===== config.mk =====
export PLATFORM = ihp-sg13g2
export DESIGN_NAME = key_event_detector
export DESIGN_NICKNAME = d
export VERILOG_FILES = /design/src/rtl/key_event_detector.sv
export SDC_FILE = /design/constraint.sdc
export NUM_CORES = 1
export LEC_CHECK = 0
export ABC_AREA = 1
export BUFFER_PORTS_ARGS = -buffer_cell sg13g2_buf_1
export CAP_MARGIN = 20
export CORE_AREA = 20 20 259 203
export CTS_CLUSTER_SIZE = 7
export DETAILED_ROUTE_END_ITERATION = 16
export DIE_AREA = 0 0 279 223
export HOLD_SLACK_MARGIN = 0.1
export PLACE_DENSITY = 0.6
export SLEW_MARGIN = 40
export SYNTH_ARGS = -nofsm -noshare
export SYNTH_HDL_FRONTEND = slang
export SYNTH_SLANG_ARGS = --single-unit

===== constraint.sdc =====
create_clock -name clock -period 11.5 [get_ports clock]
set_clock_uncertainty 0.2 [all_clocks]
set_input_delay 0 -clock clock [delete_from_list [all_inputs] [get_ports clock]]
set_output_delay 0 -clock clock [all_outputs]
set_load 0.005 [all_outputs]

===== src/rtl/key_event_detector.sv =====
// Push-button conditioner: per-key two-flop synchronizer and debounce FSM that turns
// raw active-low keys into a held level plus press, release and long-press pulses.
//
// state        | meaning
// IDLE         | key released, waiting for a low level
// PRESS_WAIT   | low seen, counting stable-low cycles before accepting the press
// PRESSED      | press accepted, counting hold time towards the long-press pulse
// RELEASE_WAIT | high seen while held, counting stable-high cycles before accepting release
module key_event_detector #(
    parameter int WIDTH           = 4,
    parameter int DEBOUNCE_CYCLES = 500000,
    parameter int LONG_CYCLES     = 50000000
) (
    input  logic             clock,
    input  logic             reset,
    input  logic [WIDTH-1:0] key_n,
    output logic [WIDTH-1:0] pressed,
    output logic [WIDTH-1:0] press_pulse,
    output logic [WIDTH-1:0] release_pulse,
    output logic [WIDTH-1:0] long_pulse
);

    localparam int DW = $clog2(DEBOUNCE_CYCLES);
    localparam int HW = $clog2(LONG_CYCLES + 1);
    localparam logic [DW-1:0] DC_LAST = DW'(DEBOUNCE_CYCLES - 1);
    localparam logic [HW-1:0] HC_MAX  = HW'(LONG_CYCLES);
    localparam logic [HW-1:0] HC_PRE  = HW'(LONG_CYCLES - 1);

    typedef enum logic [1:0] {
        IDLE         = 2'd0,
        PRESS_WAIT   = 2'd1,
        PRESSED      = 2'd2,
        RELEASE_WAIT = 2'd3
    } state_t;

    state_t           state [WIDTH];
    logic [DW-1:0]    dc    [WIDTH];
    logic [HW-1:0]    hc    [WIDTH];
    logic [WIDTH-1:0] sync1;
    logic [WIDTH-1:0] s;

    always_ff @(posedge clock or posedge reset) begin
        if (reset) begin
            sync1         <= '1;
            s             <= '1;
            pressed       <= '0;
            press_pulse   <= '0;
            release_pulse <= '0;
            long_pulse    <= '0;
            for (int i = 0; i < WIDTH; i++) begin
                state[i] <= IDLE;
                dc[i]    <= '0;
                hc[i]    <= '0;
            end
        end else begin
            sync1         <= key_n;
            s             <= sync1;
            press_pulse   <= '0;
            release_pulse <= '0;
            long_pulse    <= '0;
            for (int i = 0; i < WIDTH; i++) begin
                case (state[i])
                    IDLE: begin
                        if (!s[i]) begin
                            state[i] <= PRESS_WAIT;
                            dc[i]    <= '0;
                        end
                    end
                    PRESS_WAIT: begin
                        if (s[i]) begin
                            state[i] <= IDLE;
                        end else if (dc[i] == DC_LAST) begin
                            state[i]       <= PRESSED;
                            pressed[i]     <= 1'b1;
                            press_pulse[i] <= 1'b1;
                            hc[i]          <= '0;
                        end else begin
                            dc[i] <= dc[i] + DW'(1);
                        end
                    end
                    PRESSED: begin
                        // hold time freezes while a possible release is being qualified
                        if (s[i]) begin
                            state[i] <= RELEASE_WAIT;
                            dc[i]    <= '0;
                        end else if (hc[i] != HC_MAX) begin
                            hc[i] <= hc[i] + HW'(1);
                            if (hc[i] == HC_PRE) begin
                                long_pulse[i] <= 1'b1;
                            end
                        end
                    end
                    RELEASE_WAIT: begin
                        if (!s[i]) begin
                            state[i] <= PRESSED;
                        end else if (dc[i] == DC_LAST) begin
                            state[i]         <= IDLE;
                            pressed[i]       <= 1'b0;
                            release_pulse[i] <= 1'b1;
                        end else begin
                            dc[i] <= dc[i] + DW'(1);
                        end
                    end
                    default: state[i] <= IDLE;
                endcase
            end
        end
    end

endmodule


==> out/results.ini, run 1 <==
[global_routing]
grt_util_metal4_pct = 0
metal2_usage_pct = 13.5
gr-total-overflow = 0
grt-busiest-layer = Metal2
antenna_found_initial = 0
grt_start_max_net_pins = 9
grt_pass1_wl_um = 49100
grt_usage_pct = 6.28
metal3_usage_pct = 11.8
first_global_vias = 8797

[floorplanning]
die_w_um = 279
core_mm2 = 0.0424
pin_count = 22
rows = 47
n_tap_cell = 0
initial_core_util_pct = 44.9
die_y_um = 223
dieArea_mm2 = 0.0622

[clock_network]
ctsLongestPathBuffers = 3
clk_latency_ns = 0.29
path_clk_slew_ns = 0.02
cts_buffers = 40
cts_tree = built
ctsResizeCount = 0
cts_setup_buffers = 0
cts_hold_buffers = 26
clock-sinks = 212
cts_root_buf = buf_8
cts.htree.levels = 3

[yosys]
synth_top_area_share_pct = 54.6
ys_seq_elements = 212
synth_cell_types = 34
syn-cell-area_mm2 = 0.0190
syn-num-nets = 1261
synth_top_area_cell = dfrbpq_1
synth_commonest_cells = dfrbpq_1 (212), inv_1 (206), nor2_1 (162)
yosys_warnings = 1
syn_inst = 1255
syn_area_per_cell_um2 = 15.2
yosysMostFrequentCell = dfrbpq_1
ys.flop_type = dfrbpq_1
netlist_top_cells_area = dfrbpq_1 (55%), nor2_1 (6.2%), inv_1 (5.9%)
ys_seq_area_share_pct = 54.6

[sta]
maxSlewViolCount = 0
tightest_slew_ns = 0.385
tns_ns = 0
fmax_mhz = 458
finalHoldViolations = 0
slew_headroom_pct = 84.6
setup_viol = 0
rsz0062_at_grt = false
fin_crit_ns = 2.18
drv_fanout = 0
finalCritPeriodShare_pct = 19.0

[detailed_routing]
final_antenna_net_count = 0
detail_route.vias_per_cell = 6.10
drt_wl_total_um = 29100
drc = 0
via_count = 8365
drt_iter0_drc = 294
firstDrtPassIters = 4
wl_per_cell_um = 21.2

[placed_design]
dpl_cell_area_mm2 = 0.0193
gp_congestion = 0.462
hpwl_um = 21600
io_buffers = 21

[worst_setup_path]
crit_path_top_delay_cell = dfrbpq_1
cp_cell_sequence = nand2_1 -> nor3_2 -> nand3b_1 -> nor2_2 -> nand2_2 -> nor2b_2 -> inv_2 -> nand2_2 -> buf_1 -> nand2_1 -> nor2_2 -> nand2_2 -> nor2_2 -> nand2_1 -> nor2b_1
cp_max_fo = 8
cp-end-kind = flip-flop
cp.required_ns = 11.47
critPathKind = reg -> reg
cp_data_arrival_time_ns = 2.15
critPathTopFamily = simple AND/OR/NAND/NOR gates
start_kind = flip-flop
slowest_delay_ns = 0.21
path_buf_inv = 2

[final_layout]
fillers = 2388
nNetsFinal = 1377
area_growth_pct = 12.8
diodes = 0
design_area_mm2 = 0.0214
drive_gt1_share_pct = 6.86

[pwr]
ir_drop_mv = 1.08
p_per_area_mw_per_mm2 = 81.7
power.static_leakage_uw = 1.43

[worst_hold_path]
min_path_type = reg -> reg

[flow_run]
drv_cap = 0

[outcome]
status = finished, final reports clean

final timing paths:
path	endpoint	cells past startpoint	slack, ns	from
worst max-delay path	hc[72]	15	9.32	dc[38]
worst min-delay path	pressed[2]	2	0.1	pressed[2]
worst max register to register	hc[72]	15	9.32	dc[38]
worst min register to register	pressed[2]	2	0.1	pressed[2]
max in group asynchronous	sync1[0]	9	9.45	reset
min in group asynchronous	hc[10]	3	0.26	reset
kinds of logic (layout without fill, tap and decap cells):
logic type / after synthesis / after routing / share of synthesized area (%)
DFF: 212 / 212 / 54.6
buffers and inverters: 240 / 356 / 7.52
xor gates and xnor gates: 8 / 8 / 0.611
AOI/OAI and AO/OA: 167 / 167 / 8.12
and+or+nand+nor: 628 / 628 / 29.1
cell type report:
class                           instances  area [um2]  area share (%)
Clock buffer                           42        1710            7.97
Inverter                              215        1200            5.58
Multi-Input combinational cell        803        7200            33.6
Sequential cell                       212       10400            48.4
Timing Repair Buffer                   99         954            4.45
metal layers:
metal | routed length, um | up-vias
Metal5 | 0 | -
Metal4 | 216 | 0
Metal3 | 14700 | 61
Metal2 | 14200 | 3788
Metal1 | - | 4516
placed cells by master (no fill, tap or decap), drive strengths merged:
cell	Yosys	routed
dfrbpq	212	212
xnor2	5	5
or2	1	1
nand2b	13	13
nand3b	3	3
nor2b	30	30
dlygate4sd3	0	26
nand4	32	32
and2	9	9
o21ai	81	81
inv	215	215
nor3	131	131
a221oi	2	2
nor4	31	31
nand3	62	62
a21o	4	4
xor2	3	3
and3	16	16
nand2	125	125
a22oi	2	2
a21oi	78	78
buf	25	115
nor2	175	175
flip-flops by register name, summed over array words and instances (netlist names):
name	count
dc	76
hc	104
long_pulse	4
press_pulse	4
pressed	4
release_pulse	4
s	4
state	8
sync1	4
report_power, final:
group / switching (uW) / internal [uW]
clock network: 223 / 473
registers: 6.20 / 1010
logic: 22.8 / 11.7
per-stage QoR:
| stage | setup slack [ns] | hold WS [ns] | util [%] | power, uW | instances |
|---|---|---|---|---|---|
| after floorplan | 7.50 | -0.149 | - | 1060 | 1255 |
| after global placement | 9.36 | -0.0896 | 45.6 | 1060 | 1303 |
| after detailed placement | 9.32 | -0.0903 | 45.6 | 1060 | 1303 |
| after CTS | 9.30 | 0.100 | 50.6 | 1760 | 1371 |
| after global routing | 9.08 | 0.117 | 50.6 | 1800 | 1371 |
| final | 9.32 | 0.0972 | 50.6 | 1750 | 1371 |
worst reg2reg max path, stage delays in order, from the launching register on:
cell and delay [ns]:
dfrbpq_1 0.21, nand2_1 0.08, nor3_2 0.11, nand3b_1 0.13
nor2_2 0.10, nand2_2 0.09, nor2b_2 0.17, inv_2 0.14
nand2_2 0.08, buf_1 0.20, nand2_1 0.13, nor2_2 0.10
nand2_2 0.07, nor2_2 0.10, nand2_1 0.08, nor2b_1 0.08
Power figures use the tool's default switching activity.
==> run 2: changes to the inputs <==
==> constraint.sdc (replaced) <==
create_clock -name clock -period 2.07 [get_ports clock]
set_clock_uncertainty 0.2 [all_clocks]
set_input_delay 0 -clock clock [delete_from_list [all_inputs] [get_ports clock]]
set_output_delay 0 -clock clock [all_outputs]
set_load 0.005 [all_outputs]
==> out/results.ini, run 2 (synthesis gave the netlist of run 1 again) <==
[global_routing]
grt_usage_pct = 6.42  ; +0.15 points
first_global_vias = 8801  ; +0.045%
gr-total-overflow = 0  ; unchanged
grt_start_max_net_pins = 9  ; unchanged
antenna_found_initial = 0  ; unchanged
grt_pass1_wl_um = 49700  ; +1.2%

[final_layout]
layout_common_cells = dfrbpq_1 (212), inv_1 (205), nor2_1 (162)
layout_commonest_cell = dfrbpq_1
drive_gt1_share_pct = 7.39  ; +0.54 points
diodes = 0  ; unchanged
area_growth_pct = 13.7
multi_input_area_mm2 = 0.00721  ; +0.15%
top_regs = hc: 104 flops, dc: 76 flops, state: 8 flops
largest-register = hc
largest_reg_flops = 104  ; unchanged
fillers = 2418  ; +1.3%
regArea_mm2 = 0.0104  ; unchanged
nNetsFinal = 1399  ; +1.6%

[worst_hold_path]
min_path_type = reg -> reg
hold_path_depth = 2  ; unchanged

[detailed_routing]
drt_iter0_drc = 286  ; -2.7%
wl_per_cell_um = 21.3  ; +0.36%
detail_route.vias_per_cell = 6.06  ; -0.63%
drt_wl_total_um = 29700  ; +2.0%
via_count = 8446  ; +0.97%
firstDrtPassIters = 4  ; unchanged
drc = 0  ; unchanged
final_antenna_net_count = 0  ; unchanged

[worst_setup_path]
worst_path_most_repeated_cell = nand3_1
start_kind = flip-flop
slowest_delay_ns = 0.22  ; about the same
r2r_cells = 11  ; -4
critPathKind = reg -> reg
critPathTopFamily = simple AND/OR/NAND/NOR gates
cp_data_arrival_time_ns = 1.86  ; -0.29 ns
cp_max_fo = 5  ; -3
cp-end-kind = flip-flop
crit_path_top_delay_cell = dfrbpq_1
path_buf_inv = 0  ; -2
crit_cells = 11  ; -4
cp.required_ns = 2.04  ; -9.43 ns
cp_cell_sequence = nand3_1 -> nor2b_2 -> nand2_2 -> nor3_2 -> nand3_1 -> nor2_1 -> nand3_1 -> nor3_2 -> nand4_1 -> xnor2_1 -> nor2_1

[pwr]
power.static_leakage_uw = 1.41  ; -1.5%
ir_drop_mv = 6.63  ; +510%
p_per_area_mw_per_mm2 = 451  ; +450%

[outcome]
status = finished, final reports clean

[floorplanning]
dieArea_mm2 = 0.0622  ; unchanged
initial_core_util_pct = 44.9  ; unchanged
rows = 47  ; unchanged
pin_count = 22  ; unchanged
die_y_um = 223  ; unchanged
n_tap_cell = 0  ; unchanged
core_mm2 = 0.0424  ; unchanged
die_w_um = 279  ; unchanged

[flow_run]
drv_cap = 0  ; unchanged

[sta]
drv_fanout = 0  ; unchanged
maxSlewViolCount = 0  ; unchanged
setup_viol = 0  ; unchanged
slew_headroom_pct = 86.6  ; +2.0 points
finalHoldViolations = 0  ; unchanged
fmax_mhz = 529  ; +15%
fin_crit_ns = 1.89  ; -0.290 ns
finalCritPeriodShare_pct = 91.4  ; +72 points
hold_ws_ns = 0.0986  ; +0.00141 ns
setup_slack_ns = 0.179  ; -9.14 ns
tightest_slew_ns = 0.335  ; -0.0501 ns
tns_ns = 0  ; unchanged

[clock_network]
clock-sinks = 212  ; unchanged
cts_root_buf = buf_8
cts_buffers = 40  ; unchanged
cts_tree = built
cts.htree.levels = 3  ; unchanged
clk_latency_ns = 0.29  ; about the same
ctsLongestPathBuffers = 3  ; unchanged
path_clk_slew_ns = 0.02  ; about the same

[placed_design]
gp_congestion = 0.464  ; +0.56%
io_buffers = 21  ; unchanged
hpwl_um = 21900  ; +1.0%
place_ws_ns = 0.141  ; -9.18 ns

## run 2: cell count changes in the layout (fill, tap and decap cells not counted)
cell and delta:
buf_1 +19, buf_4 +1, inv_1 -1, inv_4 +1, buf_2 +4, nor2b_2 +3
nor2b_1 -3, dlygate4sd3_1 -2
## run 2: path summary, 6_finish.rpt
check | startpoint | end | slack, ns
hold reg to reg | pressed[1] | pressed[1] | 0.1
hold / removal | pressed[1] | pressed[1] | 0.1
setup reg to reg | hc[28] | hc[51] | 0.18
max in group asynchronous | reset | hc[86] | 0.83
setup / recovery | hc[28] | hc[51] | 0.18
min in group asynchronous | reset | hc[71] | 0.25
## run 2: through the flow
step                      power (uW)  utilization, %  cells  area, um2
final                           9750            51.0   1393      21600
after global routing           10000            51.0   1393      21600
after CTS                       9810            50.9   1389      21600
after detailed placement        5890            45.9   1323      19500
after global placement          5890            45.9   1323      19500
after floorplan                 5830               -   1255      19000
## run 2: worst reg2reg max path, delay by kind of cell (launching register included)
| kind | cells | stage delay (ns) |
|---|---|---|
| and+or+nand+nor | 10 | 1.22 |
| DFF | 1 | 0.22 |
| xor gates and xnor gates | 1 | 0.13 |
## run 2: routing by layer
layer | vias up | global-route usage, % | wire length [um]
Metal5 | - | 0 | 5
Metal4 | 2 | 0 | 171
Metal3 | 45 | 12.1 | 15400
Metal2 | 3823 | 13.7 | 14100
Metal1 | 4576 | - | -
## run 2: area by class of cell
type	instances	share of cell area, %
timing repair buffer	121	5.14
inverter	215	5.56
clock buffer	42	7.90
sequential	212	48.0
multi-input combinational	803	33.4
## run 2: power breakdown
part	switching, uW	internal, uW
clock	1260	2630
combinational	129	68.4
sequential	32.9	5630
total	1420	8330
## run 2: what timing repair did
action                                 4_1_cts  5_1_grt
gates resized for setup                      0        6
setup buffers                                0        4
endpoints found under the hold margin       46        0
hold buffers                                24        0
setup endpoints to repair                    0       15
==> run 3: changes to the inputs <==
--- a/config.mk
+++ b/config.mk
@@ -13,7 +13,6 @@
 export DETAILED_ROUTE_END_ITERATION = 16
 export DIE_AREA = 0 0 279 223
 export HOLD_SLACK_MARGIN = 0.1
-export PLACE_DENSITY = 0.6
 export SLEW_MARGIN = 40
 export SYNTH_ARGS = -nofsm -noshare
 export SYNTH_HDL_FRONTEND = slang
==> out/results.ini, run 3 (synthesis gave the netlist of run 1 again) <==
[sta]
maxSlewViolCount = 0  ; unchanged
finalCritPeriodShare_pct = 94.0  ; +2.6 points
tightest_slew_ns = 0.377  ; +0.0416 ns
setup_viol = 0  ; unchanged
tns_ns = 0  ; unchanged
slew_headroom_pct = 85.0  ; -1.7 points
finalHoldViolations = 0  ; unchanged
fmax_mhz = 514  ; -2.8%
drv_fanout = 0  ; unchanged
fin_crit_ns = 1.95  ; +0.0547 ns

[final_layout]
drive_gt1_share_pct = 7.50  ; +0.11 points
area_growth_pct = 14.0
final_core_util_pct = 51.2  ; +0.15 points
diodes = 0  ; unchanged
nNetsFinal = 1406  ; +0.50%
layout_common_cells = dfrbpq_1 (211), inv_1 (205), nor2_1 (162)
top_regs = hc: 104 flops, dc: 76 flops, state: 8 flops
layout_commonest_cell = dfrbpq_1
largest-register = hc
design_area_mm2 = 0.0217  ; +0.29%
largest_reg_flops = 104  ; unchanged
fillers = 2367  ; -2.1%
fin_cells = 1400  ; +0.50%

[placed_design]
hpwl_um = 21300  ; -2.3%
dpl_cell_area_mm2 = 0.0194  ; -0.20%
io_buffers = 21  ; unchanged
place_inst = 1317  ; -0.45%
gp_congestion = 0.463  ; -0.24%

[pwr]
power.static_leakage_uw = 1.41  ; +0.62%
p_per_area_mw_per_mm2 = 449  ; -0.48%
ir_drop_mv = 10.3  ; +56%

[worst_hold_path]
min_path_type = reg -> reg
hold_path_depth = 1  ; -1

[worst_setup_path]
worst_path_most_repeated_cell = nor3_2
cp_data_arrival_time_ns = 1.91  ; +0.05 ns
crit_cells = 12  ; +1
cp_max_fo = 4  ; -1
cp.required_ns = 2.03  ; about the same
slowest_delay_ns = 0.20  ; -0.02 ns
cp_cell_sequence = nand2_2 -> nor3_2 -> nand4_1 -> nor3_2 -> nand3_1 -> nor3_2 -> nand3_1 -> buf_1 -> nor2b_1 -> inv_1 -> o21ai_1 -> a21oi_1
r2r_cells = 12  ; +1
crit_path_top_delay_cell = dfrbpq_2
cp-end-kind = flip-flop
start_kind = flip-flop
path_buf_inv = 2  ; +2
critPathTopFamily = simple AND/OR/NAND/NOR gates
critPathKind = reg -> reg

[floorplanning]
initial_core_util_pct = 44.9  ; unchanged
n_tap_cell = 0  ; unchanged
core_mm2 = 0.0424  ; unchanged
die_w_um = 279  ; unchanged
die_y_um = 223  ; unchanged
dieArea_mm2 = 0.0622  ; unchanged
rows = 47  ; unchanged
pin_count = 22  ; unchanged

[detailed_routing]
firstDrtPassIters = 4  ; unchanged
final_antenna_net_count = 0  ; unchanged
detail_route.vias_per_cell = 6.05  ; -0.26%
wl_per_cell_um = 20.6  ; -3.2%
drt_iter0_drc = 284  ; -0.70%
via_count = 8466  ; +0.24%
drc = 0  ; unchanged
drt_wl_total_um = 28900  ; -2.7%

[clock_network]
cts_tree = built
cts_buffers = 40  ; unchanged
cts.htree.levels = 3  ; unchanged
clock-sinks = 212  ; unchanged
clk_latency_ns = 0.29  ; about the same
ctsLongestPathBuffers = 3  ; unchanged
cts_root_buf = buf_8
path_clk_slew_ns = 0.02  ; about the same

[global_routing]
grt_start_max_net_pins = 9  ; unchanged
first_global_vias = 8861  ; +0.68%
grt_usage_pct = 6.25  ; -0.18 points
antenna_found_initial = 0  ; unchanged
gr-total-overflow = 0  ; unchanged
grt_pass1_wl_um = 49100  ; -1.3%

[outcome]
status = finished, final reports clean

[flow_run]
drv_cap = 0  ; unchanged

## run 3: power breakdown
part           internal, uW  total (uW)  switching (uW)
logic                  65.0         195             130
clock network          2630        3870            1240
registers              5630        5670            34.1
## run 3: final timing paths
path	start	to	slack (ns)
setup reg to reg	hc[78]	hc[98]	0.12
max in group asynchronous	reset	dc[38]	0.82
min in group asynchronous	reset	dc[6]	0.29
setup / recovery	hc[78]	hc[98]	0.12
hold / removal	hc[78]	hc[78]	0.1
hold reg to reg	hc[78]	hc[78]	0.1
## run 3: layout make-up
cell class | instances | area [um2] | share of cell area (%)
Sequential cell | 212 | 10400 | 47.9
Multi-Input combinational cell | 803 | 7220 | 33.3
Clock buffer | 42 | 1710 | 7.88
Inverter | 215 | 1210 | 5.56
Timing Repair Buffer | 128 | 1160 | 5.34
## run 3: repair_timing
| item | CTS | global route |
|---|---|---|
| setup buffers | 0 | 17 |
| setup endpoints to repair | 0 | 33 |
| gates resized for setup | 0 | 5 |
| hold buffers | 24 | 0 |
| endpoints found under the hold margin | 58 | 0 |
## run 3: through the flow
| stage | setup WS [ns] | total power, uW | hold WS, ns |
|---|---|---|---|
| after detailed placement | 0.122 | 5890 | -0.0905 |
| after global routing | -0.00554 | 9970 | 0.114 |
| after CTS | 0.107 | 9780 | 0.101 |
| final | 0.124 | 9730 | 0.0967 |
| after floorplan | 0.432 | 5830 | -0.149 |
| after global placement | 0.159 | 5880 | -0.0897 |
## run 3: layer usage
layer | track usage (%) | wire length, um | part of all wire [%] | vias up
Metal4 | 0 | 244 | 0.85 | 2
Metal2 | 13.4 | 14000 | 48 | 3797
Metal3 | 11.7 | 14700 | 51 | 80
Metal5 | 0 | 12 | 0.042 | -
Metal1 | - | - | - | 4587
